==> config.mk <==
export PLATFORM = asap7
export DESIGN_NAME = if_fetch_stage_flat
export DESIGN_NICKNAME = d
export VERILOG_FILES = /design/src/rtl/if_fetch_stage_if.sv /design/src/rtl/if_fetch_stage.sv /design/src/flat_wrapper.sv
export SDC_FILE = /design/constraint.sdc
export NUM_CORES = 1
export LEC_CHECK = 0
export ABC_AREA = 1
export BUFFER_PORTS_ARGS = -buffer_cell BUFx2_ASAP7_75t_R
export CAP_MARGIN = 30
export CELL_PAD_IN_SITES_DETAIL_PLACEMENT = 1
export CELL_PAD_IN_SITES_GLOBAL_PLACEMENT = 2
export CORE_MARGIN = 3
export CORE_UTILIZATION = 39
export CORNER = TC
export CTS_CLUSTER_DIAMETER = 8
export DETAILED_ROUTE_END_ITERATION = 12
export PLACE_DENSITY_LB_ADDON = 0.12
export SYNTH_ARGS = -nofsm -noshare
export SYNTH_HDL_FRONTEND = slang
export SYNTH_SLANG_ARGS = --single-unit
==> constraint.sdc <==
# times in ps, capacitances in fF
create_clock -name clk -period 320 [get_ports clk]
set_input_delay 64 -clock clk [delete_from_list [all_inputs] [get_ports clk]]
set_output_delay 64 -clock clk [all_outputs]
set_load 5 [all_outputs]
==> src/rtl/if_fetch_stage_if.sv <==
// Instruction-memory read bus between the fetch stage and instruction memory.
//   imem_req   : read request, held until imem_ready
//   imem_addr  : read address, stable while imem_req=1 until imem_ready
//   imem_ready : read data valid this cycle (meaningful only while imem_req=1)
//   imem_rdata : instruction word returned by memory
// master = fetch stage, slave = instruction memory.
interface if_fetch_stage_if;
  logic        imem_req;
  logic [31:0] imem_addr;
  logic        imem_ready;
  logic [31:0] imem_rdata;

  modport master (
    output imem_req,
    output imem_addr,
    input  imem_ready,
    input  imem_rdata
  );

  modport slave (
    input  imem_req,
    input  imem_addr,
    output imem_ready,
    output imem_rdata
  );
endinterface

==> src/rtl/if_fetch_stage.sv <==
// Instruction-fetch stage plus IF/ID pipeline register.
// Owns the fetch PC, issues req/ready reads to a variable-latency instruction memory,
// freezes on hazards, flushes/redirects on branch_taken and parks one instruction in a
// skid buffer when it returns while ID is frozen.
// Ports:
//   clk, rst      : clock (rising edge), asynchronous active-low reset
//   freeze        : hazard stall; IF/ID register and fetch PC hold
//   branch_taken  : redirect/flush request from EXE, target on branch_addr
//   imem          : instruction-memory bus (master side)
//   if_valid      : IF/ID holds a real instruction
//   pc_out        : IF/ID PC = fetch address + PC_STEP
//   inst_out      : IF/ID instruction
module if_fetch_stage #(
  parameter logic [31:0] RESET_PC = 32'h0000_0000,
  parameter logic [31:0] PC_STEP  = 32'd4,
  parameter logic [31:0] NOP_INST = 32'h0000_0000
) (
  input  logic                   clk,
  input  logic                   rst,
  input  logic                   freeze,
  input  logic                   branch_taken,
  input  logic [31:0]            branch_addr,
  if_fetch_stage_if.master       imem,
  output logic                   if_valid,
  output logic [31:0]            pc_out,
  output logic [31:0]            inst_out
);

  // StFetch  : request outstanding on fetch_pc
  // StHold   : a word was parked in the skid buffer while ID was frozen; no request
  // StDiscard: a redirect arrived while a read was outstanding; finish and drop that read
  typedef enum logic [1:0] {
    StFetch   = 2'd0,
    StHold    = 2'd1,
    StDiscard = 2'd2
  } state_e;

  state_e      state_q, state_d;
  logic [31:0] fetch_pc_q, fetch_pc_d;
  logic [31:0] redirect_q, redirect_d;
  logic [31:0] skid_pc_q, skid_pc_d;
  logic [31:0] skid_inst_q, skid_inst_d;
  logic        if_valid_q, if_valid_d;
  logic [31:0] pc_out_q, pc_out_d;
  logic [31:0] inst_out_q, inst_out_d;

  logic [31:0] pc_next;

  // 32-bit modulo increment; the top word wraps to address 0.
  assign pc_next = fetch_pc_q + PC_STEP;

  assign imem.imem_req  = (state_q == StFetch) || (state_q == StDiscard);
  assign imem.imem_addr = fetch_pc_q;

  assign if_valid = if_valid_q;
  assign pc_out   = pc_out_q;
  assign inst_out = inst_out_q;

  always_comb begin
    state_d     = state_q;
    fetch_pc_d  = fetch_pc_q;
    redirect_d  = redirect_q;
    skid_pc_d   = skid_pc_q;
    skid_inst_d = skid_inst_q;
    if_valid_d  = if_valid_q;
    pc_out_d    = pc_out_q;
    inst_out_d  = inst_out_q;

    case (state_q)
      StFetch: begin
        if (branch_taken) begin
          if_valid_d = 1'b0;
          inst_out_d = NOP_INST;
          if (imem.imem_ready) begin
            fetch_pc_d = branch_addr;
          end else begin
            // Keep fetch_pc so the outstanding address stays stable until it completes.
            redirect_d = branch_addr;
            state_d    = StDiscard;
          end
        end else if (imem.imem_ready) begin
          fetch_pc_d = pc_next;
          if (freeze) begin
            skid_pc_d   = pc_next;
            skid_inst_d = imem.imem_rdata;
            state_d     = StHold;
          end else begin
            if_valid_d = 1'b1;
            pc_out_d   = pc_next;
            inst_out_d = imem.imem_rdata;
          end
        end else if (!freeze) begin
          if_valid_d = 1'b0;
        end
      end

      StHold: begin
        if (branch_taken) begin
          fetch_pc_d = branch_addr;
          if_valid_d = 1'b0;
          inst_out_d = NOP_INST;
          state_d    = StFetch;
        end else if (!freeze) begin
          if_valid_d = 1'b1;
          pc_out_d   = skid_pc_q;
          inst_out_d = skid_inst_q;
          state_d    = StFetch;
        end
      end

      StDiscard: begin
        // The latest redirect wins, including one arriving with the dropped data.
        if (imem.imem_ready) begin
          fetch_pc_d = branch_taken ? branch_addr : redirect_q;
          state_d    = StFetch;
        end else if (branch_taken) begin
          redirect_d = branch_addr;
        end
      end

      default: begin
        state_d = StFetch;
      end
    endcase
  end

  always_ff @(posedge clk or negedge rst) begin
    if (!rst) begin
      state_q     <= StFetch;
      fetch_pc_q  <= RESET_PC;
      redirect_q  <= 32'h0;
      skid_pc_q   <= 32'h0;
      skid_inst_q <= 32'h0;
      if_valid_q  <= 1'b0;
      pc_out_q    <= 32'h0;
      inst_out_q  <= NOP_INST;
    end else begin
      state_q     <= state_d;
      fetch_pc_q  <= fetch_pc_d;
      redirect_q  <= redirect_d;
      skid_pc_q   <= skid_pc_d;
      skid_inst_q <= skid_inst_d;
      if_valid_q  <= if_valid_d;
      pc_out_q    <= pc_out_d;
      inst_out_q  <= inst_out_d;
    end
  end

endmodule
==> src/flat_wrapper.sv <==
// flat-port wrapper written by rule: the top's interface ports become plain ports
module if_fetch_stage_flat 
#(
  parameter logic [31:0] RESET_PC = 32'h0000_0000,
  parameter logic [31:0] PC_STEP  = 32'd4,
  parameter logic [31:0] NOP_INST = 32'h0000_0000
)
  (clk, rst, freeze, branch_taken, branch_addr, if_valid, pc_out, inst_out, imem_imem_req, imem_imem_addr, imem_imem_ready, imem_imem_rdata);
  if_fetch_stage_if imem_i ();
  input  logic clk;
  input  logic rst;
  input  logic freeze;
  input  logic branch_taken;
  input  logic [31:0] branch_addr;
  output logic if_valid;
  output logic [31:0] pc_out;
  output logic [31:0] inst_out;
  output wire logic [$bits(imem_i.imem_req)-1:0] imem_imem_req;
  output wire logic [$bits(imem_i.imem_addr)-1:0] imem_imem_addr;
  input wire logic [$bits(imem_i.imem_ready)-1:0] imem_imem_ready;
  input wire logic [$bits(imem_i.imem_rdata)-1:0] imem_imem_rdata;
  assign imem_imem_req = imem_i.imem_req;
  assign imem_imem_addr = imem_i.imem_addr;
  assign imem_i.imem_ready = imem_imem_ready;
  assign imem_i.imem_rdata = imem_imem_rdata;
  if_fetch_stage #(.RESET_PC(RESET_PC), .PC_STEP(PC_STEP), .NOP_INST(NOP_INST)) u_core (.clk(clk), .rst(rst), .freeze(freeze), .branch_taken(branch_taken), .branch_addr(branch_addr), .imem(imem_i), .if_valid(if_valid), .pc_out(pc_out), .inst_out(inst_out));
endmodule
==> impl_results.md, run 1 <==
- Initial Utilization: ~40%
- # nets final: 1636
- Slew Limit Fails: 0
- P&R area growth vs syn: 21.01%
- Worst Skew: 7.153 ps
- Peak supply drop: roughly 0.0036 V
- Critical path arrival: a little under 400 ps
- Final worst-path cycle share: between 90% and 100%
- Pre-Repair DR Iteration Count: 4
- Setup crit end kind: flip-flop
- Required @ worst endpoint: between 300 and 400 ps
- Avg Cell Area, Syn: between 0.1 and 0.15 sq um
- DR vias: about 12000
- Initial DRC count: 197
- Tightest Pin Transition: 147.0 ps
- DIE HEIGHT: approximately 26 um
- Worst skew pair latency: ~90 ps
- Final setup viols: 0
- Critical path peak fanout: 24
- Area contributors post-synth: DFFASRHQNx1, NOR2x1, AO21x1
- TritonCTS clock tree: built
- Synth cell types: 34
- Main synth FF type: DFFASRHQNx1
- # diodes: 0
- GP Congestion: 0.5641
- Mapped Cells: ~1100
- Port buffer count: 166
- Area of the multi-input gates: 72.42 sq um
- Num rows: 74
- Final Critical Period: 313.0 ps
- Share of cells above drive strength 1: between 20% and 30%
- LEAKAGE: approximately 120 nW
- DIE AREA: about 690 sq um
- Seq cells post-synth: just under 200
- Clock sink count: 195
- First-pass GRT wire length: around 6500 um
- FMAX: approximately 3200 MHz
- Yosys warns: 1
- Yosys top cell area share: a little under half
- DR WL/cell: ~2.5 um
- FFs w/ async S/R, synth: 100.0%
- Seq/Total Area, Yosys: a little under half
- Post-route DRC violation count: 0
- Antenna Nets Post-Route: 0
- Status: finished, final reports clean
- Reg area: approximately 74 sq um
- Clock Pin Slew Worst Setup and Hold Paths: approximately 19 ps
- Commonest non-fill, non-tap cells in the layout: BUFx2, DFFASRHQNx1, TIEHIx1, NOR2x1, AO21x1
- Final hold vios: 0
- Post-Layout Cell Count: 1727
- All-layer global routing usage: under 10%
- Routed WL: approximately 4300 um
- CTS Buf Count: 17
- Setup ws final: roughly 7.0 ps
- Startpoint types: flip-flop
- Remaining Overflow, GRT: 0
- Clk root buf: BUFx4
- Commonest non-fill, non-tap cell in the layout: BUFx2
- Core area: slightly above 400 sq um
- H-Tree Depth: 4
- Hold Crit Class: primary input to flip-flop
- DR vias/cell: 6.828
- Synth Cell Area: 160.2 sq um
- DP HPWL: around 3300 um
- Largest net degree at the start of global routing: 70
- Die width: 26.27 um
- Cell taking the most area after synthesis: DFFASRHQNx1
- Max cap viols: 0
- I/O pins: between 150 and 200
- Filler instances: 2788
- Pre-CTS setup slack: between 4 and 5 ps
- Clock Tree Buf Depth: 2
- Inst Count DP: about 1600
- P per Cell Area: 12300 nW/um^2
- CP Class: flip-flop to flip-flop
- Vias in the first global route: about 11000
- Slew HR: between 50 and 60%
==> where the power goes <==
part	switching, mW	internal (mW)	total [mW]
logic	0.527	0.350	0.877
clock network	0.275	0.274	0.549
registers	0.130	0.829	0.959
total	0.933	1.45	2.38
==> Yosys cell counts, types with 4 or more instances <==
master	instances
AND2x2	15
AND3x1	6
AO21x1	170
AO32x1	32
AOI211x1	4
AOI21x1	39
AOI22x1	17
BUFx2	40
BUFx3	15
BUFx6f	8
DFFASRHQNx1	195
INVx1	153
INVx2	6
NAND2x1	101
NAND2x2	9
NAND3x1	17
NOR2x1	183
NOR2x2	7
OA211x2	23
OA21x2	16
OAI21x1	33
OAI22x1	15
OR3x1	8
XOR2x2	13
==> through the flow <==
| stage | setup TNS (ps) | instance area [sq um] | utilization [%] | power [mW] | hold slack [ps] |
|---|---|---|---|---|---|
| 2_1_floorplan | 0 | 168.7 | - | 1.621 | 42.84 |
| 3_3_place_gp | 0 | 183.6 | 45.49 | 1.835 | 56.07 |
| 3_5_place_dp | 0 | 183.6 | 45.49 | 1.844 | 57.31 |
| 4_1_cts | 0 | 193.0 | 47.83 | 2.405 | 4.038 |
| 5_1_grt | -2.696 | 193.8 | 48.03 | 2.479 | 3.023 |
| 6_report | 0 | 193.8 | 48.03 | 2.385 | 9.799 |
==> critical path: stages, from the launching register on <==
cell	delay, ps
DFFASRHQNx1	67
BUFx6f	28
INVx3	12
NAND2x1	19
NAND2x2	40
NOR2x2	31
BUFx6f	34
NAND3x1	39
AOI22x1	15
==> cell type report <==
class / instances / share of cell area [%]
sequential: 195 / 38.14
timing repair buffer: 280 / 11.58
inverter: 162 / 3.754
clock inverter: 10 / 0.4664
clock buffer: 21 / 2.076
tie: 195 / 4.400
multi-input combinational: 716 / 37.36
tap: 148 / 2.227
==> metal layers <==
metal  wire [um]  track usage (%)  up-vias  part of all wire (%)
M7             0                0        -                     0
M4           425            3.065      124                   9.9
M6             0                0        0                     0
M5           190            2.487        2                   4.4
M2          1793            17.54     6704                    42
M1             -                -     4370                     -
M3          1868            13.00      592                    44
==> final timing paths <==
kind                                                from                               endpoint  slack (ps)  depth (start not counted)
max                        u_core.state_q[1]$_DFFE_PN0P_  u_core.imem.imem_addr[18]$_DFFE_PN0P_           7                          8
min in group asynchronous                            rst        u_core.inst_out[31]$_DFFE_PN0P_          16                          3
max reg2reg                u_core.state_q[1]$_DFFE_PN0P_  u_core.imem.imem_addr[18]$_DFFE_PN0P_           7                          8
min reg2reg                 u_core.pc_out[6]$_DFFE_PN0P_           u_core.pc_out[6]$_DFFE_PN0P_          56                          1
min                                      imem_imem_ready        u_core.skid_pc_q[7]$_DFFE_PN0P_          10                          3
max in group asynchronous                            rst      u_core.redirect_q[23]$_DFFE_PN0P_         190                          4
==> registers in the layout, indices dropped and copies added (netlist names) <==
signal,cells
u_core.imem.imem_addr,32
u_core.inst_out,32
u_core.pc_out,32
u_core.redirect_q,32
u_core.skid_inst_q,32
u_core.skid_pc_q,32
u_core.state_q,2
u_core.if_valid,1
==> logic make-up after synthesis <==
group / count (synthesis) / synth area share (%)
xor gates and xnor gates: 14 / 1.411
and+or+nand+nor: 351 / 20.63
buffers and inverters: 231 / 8.611
other: 1 / 0.02731
AOI/OAI and AO/OA: 351 / 23.17
DFF: 195 / 46.15
==> what timing repair did <==
item | 4_1_cts | 5_1_grt
endpoints found under the setup margin | 0 | 84
setup buffers | 0 | 8
hold endpoints to repair | 101 | 0
gates resized for setup | 0 | 1
hold buffers | 62 | 0
(Power assumes the default switching activity.)
==> run 2, diff against run 1 <==
ABC_AREA = 0   (was 1)
ABC_CLOCK_PERIOD_IN_PS = 320   (was unset)
==> run 2 against run 1 <==
Critical endpoint is now u_core.imem.imem_addr[13]$_DFFE_PN0P_; sequential power increased by 2.5%; largest power group unchanged; setup slack better by 0.55 ps; non-clock buffer count is 4 higher; flip-flop and latch count unchanged; clock power up 2%.
==> impl_results.md, run 2 <==
- Status: finished, final reports clean
- M3 routed WL: 1935 um (+3.6%)
- Antenna Nets Post-Route: 0 (unchanged)
- Routed WL: 4319 um (+0.98%)
- Yosys top cell area share: 48.33% (+2.2 points)
- TritonCTS clock tree: built
- Share of cells above drive strength 1: 33.51% (+7.7 points)
- Core area: 384.2 sq um (-4.8%)
- Commonest non-fill, non-tap cell in the layout: BUFx2
- Die width: 25.80 um (-1.8%)
- Num rows: 72 (-2.7%)
- Clk root buf: BUFx4
- Seq cells post-synth: 195 (unchanged)
- Most frequent cells after synthesis: DFFASRHQNx1, INVx1, AO21x1
- I/O pins: 167 (unchanged)
- GP Congestion: 0.5735 (+1.7%)
- Worst hold slack: 8.662 ps (-1.137 ps)
- R2R depth: 7 (-1)
- # diodes: 0 (unchanged)
- Final Critical Period: 312.4 ps (-0.5548 ps)
- Slew HR: 46.10% (-8.0 points)
- Post-route DRC violation count: 0 (unchanged)
- Initial Utilization: 39.81% (+0.12 points)
- DRT M2 WL: 1817 um (+1.3%)
- Slew Limit Fails: 0 (unchanged)
- DIE HEIGHT: 25.80 um (-1.8%)
- CP Launch Point: u_core.imem.imem_addr[5]$_DFFE_PN0P_
- Mapped Cells: 1054 (-7.8%)
- DIE AREA: 665.8 sq um (-3.5%)
- Yosys warns: 1 (unchanged)
- Vias in the first global route: 10480 (-2.9%)
- Setup crit end kind: flip-flop
- Tightest Pin Transition: 172.5 ps (+25.53 ps)
- Critical path arrival: 378 ps (-14 ps)
- Clock sink count: 195 (unchanged)
- First-pass GRT wire length: 6452 um (-0.11%)
- Clock Pin Slew Worst Setup and Hold Paths: 19 ps (about the same)
- RSZ-0062 raised after global routing: no
- Seq/Total Area, Yosys: 48.33% (+2.2 points)
- DP HPWL: 3342 um (+2.7%)
- Area contributors post-synth: DFFASRHQNx1, AO21x1, INVx1
- Crit-path slowest cell: DFFASRHQNx1
- Pre-Repair DR Iteration Count: 4 (unchanged)
- FF-to-FF setup slack: 8 ps (about the same)
- Hold Crit Class: primary input to flip-flop
- FMAX: 3201 MHz (+0.18%)
- Worst skew pair latency: 89 ps (about the same)
- Reg2reg end: u_core.imem.imem_addr[13]$_DFFE_PN0P_
- FFs w/ async S/R, synth: 100.0% (unchanged)
- DR vias/cell: 7.261 (+6.3%)
- M4 WL: 417 um (-1.9%)
- R2r startpoint: u_core.imem.imem_addr[5]$_DFFE_PN0P_
- Final worst-path cycle share: 97.63% (-0.17 points)
- Worst path cell trace: OR4x1 > BUFx6f > OR3x1 > BUFx3 > OR3x1 > OA211x2 > OAI22x1
- Final setup viols: 0 (unchanged)
- Cell taking the most area after synthesis: DFFASRHQNx1
- Startpoint types: flip-flop
- Commonest non-fill, non-tap cells in the layout: BUFx2, DFFASRHQNx1, TIEHIx1, INVx1, AO21x1
- Worst Skew: 6.592 ps (-0.5613 ps)
- Critical path peak fanout: 9 (-63%)
- Remaining Overflow, GRT: 0 (unchanged)
- CP most frequent cell: OR3x1
- Initial DRC count: 212 (+7.6%)
- Avg Cell Area, Syn: 0.1451 sq um (+3.6%)
- All-layer global routing usage: 7.685% (+0.35 points)
- Required @ worst endpoint: 386 ps (-13 ps)
- Setup tns final: 0 ps (unchanged)
- CP Class: flip-flop to flip-flop
- Synth Cell Area: 153.0 sq um (-4.5%)
- H-Tree Depth: 4 (unchanged)
- Peak supply drop: 0.003644 V (+0.29%)
- P per Cell Area: 13220 nW/um^2 (+7.4%)
- Max cap viols: 0 (unchanged)
- LEAKAGE: 125.7 nW (+1.8%)
- Design Power: 2.488 mW (+4.3%)
- DR WL/cell: 2.655 um (+7.2%)
- P&R area growth vs syn: 23.07%
- Worst path max stage delay: 63 ps (-3 ps)
- Largest net degree at the start of global routing: 65 (-7.1%)
- Final hold vios: 0 (unchanged)
- Main synth FF type: DFFASRHQNx1
- Clock Tree Buf Depth: 2 (unchanged)
- Synth cell types: 38 (+12%)
- Port buffer count: 166 (unchanged)
- CP endpoint: u_core.imem.imem_addr[13]$_DFFE_PN0P_
- Filler instances: 2581 (-7.4%)
- DR vias: 11810 (+0.18%)
- CTS Buf Count: 17 (unchanged)
- # nets final: 1541 (-5.8%)
- Most common cell in the netlist: DFFASRHQNx1
## run 2: cell types whose count changed in the layout (fill, tap and decap cells not counted), moves of 26 or more
| cell | previous run | this run |
|---|---|---|
| AND2x2 | 15 | 55 |
| AO21x1 | 170 | 101 |
| AO221x1 | 0 | 44 |
| AO32x1 | 32 | 6 |
| BUFx2 | 228 | 200 |
| BUFx3 | 34 | 62 |
| NAND2x1 | 101 | 46 |
| NOR2x1 | 183 | 50 |
| OA21x2 | 16 | 61 |
| OR3x1 | 8 | 41 |
## run 2: where the power goes
part	leakage [nW]	internal, mW	switching, mW
logic	84.1	0.393	0.552
registers	34.4	0.881	0.102
clock network	7.21	0.295	0.265
## run 2: cell type report
class / count / area (sq um) / area share, %
Clock buffer: 23 / 4.476 / 2.378
Clock inverter: 7 / 0.5540 / 0.2943
Inverter: 169 / 7.421 / 3.942
Multi-Input combinational cell: 610 / 65.61 / 34.85
Sequential cell: 195 / 73.92 / 39.27
Tap cell: 144 / 4.199 / 2.231
Tie cell: 195 / 8.529 / 4.531
Timing Repair Buffer: 284 / 23.53 / 12.50
## run 2: kinds of logic after synthesis
| logic type | share of synthesized area, % |
|---|---|
| compound gates | 25.39 |
| buf+inv | 8.760 |
| other cells | 0.02860 |
| xor+xnor | 1.468 |
| simple gates | 16.02 |
| flops | 48.33 |
## run 2: stage by stage
stage | setup slack [ps] | cell area (sq um) | util [%] | std cells
after floorplan | -5.740 | 161.7 | - | 1248
after global placement | 6.157 | 180.3 | 46.94 | 1560
after detailed placement | 2.903 | 180.3 | 46.94 | 1560
after CTS | 1.679 | 187.8 | 48.87 | 1623
after global routing | 1.222 | 188.2 | 48.99 | 1627
final | 7.570 | 188.2 | 48.99 | 1627
## run 2: worst min path at each step
stage,from,endpoint,slack (ps),depth (start not counted)
floorplan,rst,u_core.if_valid$_DFFE_PN0P_,43,0
global placement,u_core.redirect_q[21]$_DFFE_PN0P_,u_core.redirect_q[21]$_DFFE_PN0P_,56,1
detailed placement,u_core.redirect_q[21]$_DFFE_PN0P_,u_core.redirect_q[21]$_DFFE_PN0P_,57,1
CTS,freeze,u_core.state_q[0]$_DFFE_PN0P_,2,2
global route,imem_imem_ready,u_core.state_q[1]$_DFFE_PN0P_,2,3
finish,imem_imem_ready,u_core.state_q[1]$_DFFE_PN0P_,9,3
## run 2: timing repair
action,4_1_cts,5_1_grt
hold buffers,33,2
setup buffers,0,2
endpoints found under the setup margin,0,43
hold endpoints to repair,71,5
resized for setup,0,3
## run 2: per-layer routing
| metal | part of all wire (%) | GRT usage (%) |
|---|---|---|
| M2 | 42 | 18.36 |
| M3 | 45 | 14.19 |
| M4 | 9.7 | 3.023 |
| M5 | 3.4 | 2.079 |
| M6 | 0 | 0 |
| M7 | 0 | 0 |
## run 2: critical path: cells and delay by family, from the launching register on
| family | cells | cell delay, ps |
|---|---|---|
| AOI/OAI and AO/OA | 2 | 52 |
| DFF | 1 | 63 |
| buffers and inverters | 2 | 54 |
| and+or+nand+nor | 3 | 118 |
==> run 3, diff against run 2 <==
CORE_UTILIZATION = 35   (was 39)
==> run 3 against run 2 <==
Die area grew 8.7%; critical path depth is the same; via count shrank 0.65%; fmax fell by 0.44%; wire length grew 2.7%; critical endpoint unchanged.
==> impl_results.md, run 3 (synthesis gave the netlist of run 2 again) <==
- Status: finished, final reports clean
- Clock sink count: 195 (unchanged)
- # nets final: 1545 (+0.26%)
- Max cap viols: 0 (unchanged)
- LEAKAGE: 125.7 nW (about the same)
- Final setup viols: 0 (unchanged)
- Clock Tree Buf Depth: 2 (unchanged)
- Antenna Nets Post-Route: 0 (unchanged)
- I/O pins: 167 (unchanged)
- Commonest non-fill, non-tap cells in the layout: BUFx2, DFFASRHQNx1, TIEHIx1, INVx1, AO21x1
- R2r startpoint: u_core.imem.imem_addr[5]$_DFFE_PN0P_
- Initial Utilization: 35.76% (-4.0 points)
- P&R area growth vs syn: 23.94%
- WP buf/inv: 2 (unchanged)
- Worst path max stage delay: 64 ps (about the same)
- Slew HR: 54.89% (+8.8 points)
- Core area: 427.7 sq um (+11%)
- Vias in the first global route: 10400 (-0.78%)
- GP Congestion: 0.5655 (-1.4%)
- Startpoint types: flip-flop
- Tightest Pin Transition: 144.4 ps (-28.12 ps)
- Layout Utilization: 44.32% (-4.7 points)
- DRT M2 WL: 1887 um (+3.9%)
- WHS Endpoint: u_core.skid_inst_q[23]$_DFFE_PN0P_
- Largest net degree at the start of global routing: 46 (-29%)
- Min-delay src: imem_imem_rdata[23]
- TritonCTS clock tree: built
- Routed WL: 4436 um (+2.7%)
- Kind of cell adding the most delay to the critical path: simple AND/OR/NAND/NOR gates
- Inst Count DP: 1568 (+0.51%)
- Setup crit end kind: flip-flop
- FF-to-FF setup slack: 6 ps (about the same)
- Clk root buf: BUFx4
- DIE AREA: 723.9 sq um (+8.7%)
- Worst skew pair latency: 91 ps (+2 ps)
- Reg2reg end: u_core.imem.imem_addr[13]$_DFFE_PN0P_
- RSZ-0062 raised after global routing: no
- DP HPWL: 3387 um (+1.4%)
- Post-Layout Cell Count: 1641 (+0.86%)
- H-Tree Depth: 4 (unchanged)
- Hold Crit Class: primary input to flip-flop
- M4 WL: 435 um (+4.3%)
- CP Class: flip-flop to flip-flop
- DR WL/cell: 2.703 um (+1.8%)
- P per Cell Area: 13160 nW/um^2 (-0.42%)
- All-layer global routing usage: 7.228% (-0.46 points)
- Final hold vios: 0 (unchanged)
- # diodes: 0 (unchanged)
- Final worst-path cycle share: 98.06% (+0.43 points)
- Num rows: 76 (+5.6%)
- Clock Pin Slew Worst Setup and Hold Paths: 21 ps (about the same)
- Share of cells above drive strength 1: 33.85% (+0.34 points)
- Required @ worst endpoint: 387 ps (about the same)
- Setup tns final: 0 ps (unchanged)
- M3 routed WL: 1933 um (-0.10%)
- Worst Skew: 7.047 ps (+0.4552 ps)
- DR vias: 11740 (-0.65%)
- Slew Limit Fails: 0 (unchanged)
- DIE HEIGHT: 26.91 um (+4.3%)
- Critical path arrival: 380 ps (+2 ps)
- DR vias/cell: 7.152 (-1.5%)
- Critical path peak fanout: 9 (unchanged)
- Commonest non-fill, non-tap cell in the layout: BUFx2
- Crit-path slowest cell: DFFASRHQNx1
- Port buffer count: 166 (unchanged)
- Dpl cell area: 180.5 sq um (about the same)
- Worst path cell trace: OR4x1 > BUFx6f > OR3x1 > BUFx3 > OR3x1 > OA211x2 > OAI22x1
- Remaining Overflow, GRT: 0 (unchanged)
- Worst Hold Depth: 3 (unchanged)
- Final Critical Period: 313.8 ps (+1.370 ps)
- Die width: 26.91 um (+4.3%)
- Initial DRC count: 220 (+3.8%)
- First-pass GRT wire length: 6516 um (+0.99%)
- Worst hold slack: 11.20 ps (+2.541 ps)
- CTS Buf Count: 17 (unchanged)
- Pre-Repair DR Iteration Count: 4 (unchanged)
- FMAX: 3187 MHz (-0.44%)
- Peak supply drop: 0.003511 V (-3.7%)
- CP most frequent cell: OR3x1
- Post-route design area: 189.6 sq um (+0.71%)
- R2R depth: 7 (unchanged)
- Post-route DRC violation count: 0 (unchanged)
-- run 3: cell types whose count changed in the layout (fill, tap and decap cells not counted), moves of 3 or more --
| cell | delta |
|---|---|
| BUFx3 | +3 |
| BUFx8 | -3 |
| CKINVDCx6p67 | +3 |
| INVx3 | -4 |
| INVx4 | +3 |
-- run 3: layout make-up --
type                    count  area (sq um)
well taps                 152         4.432
clock buffers              18         3.543
tie cells                 195         8.529
inverters                 169         7.436
repair buffers            288         23.78
flip-flops and latches    195         73.92
clock inverters            14         2.333
multi-input cells         610         65.61
fillers                  2800         238.1
-- run 3: how the worst max path moves through the flow --
stage	start	endpoint	slack [ps]	depth (start not counted)
2_1_floorplan	u_core.imem.imem_addr[3]$_DFFE_PN0P_	u_core.pc_out[31]$_DFFE_PN0P_	-6	7
3_3_place_gp	u_core.imem.imem_addr[5]$_DFFE_PN0P_	u_core.imem.imem_addr[21]$_DFFE_PN0P_	7	6
3_5_place_dp	u_core.state_q[0]$_DFFE_PN0P_	u_core.imem.imem_addr[8]$_DFFE_PN0P_	4	6
4_1_cts	u_core.imem.imem_addr[27]$_DFFE_PN0P_	imem_imem_addr[27]	2	3
5_1_grt	u_core.state_q[0]$_DFFE_PN0P_	imem_imem_req	0.4	3
6_report	u_core.imem.imem_addr[5]$_DFFE_PN0P_	u_core.imem.imem_addr[13]$_DFFE_PN0P_	6	7
-- run 3: report_power, final --
group | internal, mW | leakage [nW] | switching (mW) | total (mW)
Sequential | 0.880 | 34.4 | 0.104 | 0.983
Combinational | 0.398 | 84.2 | 0.555 | 0.953
Clock | 0.257 | 7.12 | 0.302 | 0.559
-- run 3: repair_timing --
item	4_1_cts	5_1_grt
endpoints found under the hold margin	79	0
pin swaps	0	1
hold buffers	36	0
setup buffers	1	4
gates resized for setup	1	5
endpoints found under the setup margin	2	8
-- run 3: per-stage QoR --
step           power (mW)  setup slack [ps]
6_report            2.495             6.199
5_1_grt             2.595            0.4310
4_1_cts             2.516             1.513
3_5_place_dp        1.949             4.165
3_3_place_gp        1.943             6.952
2_1_floorplan       1.666            -5.740
-- run 3: tightest hold or removal path, cell delays in order --
cell	delay (ps)
BUFx2	16
AND2x2	19
AO21x1	17
-- run 3: per-layer routing --
layer,track usage (%),up-vias
M1,-,4260
M6,0,0
M7,0,-
M3,12.86,563
M5,2.288,2
M4,3.057,130
M2,17.36,6781
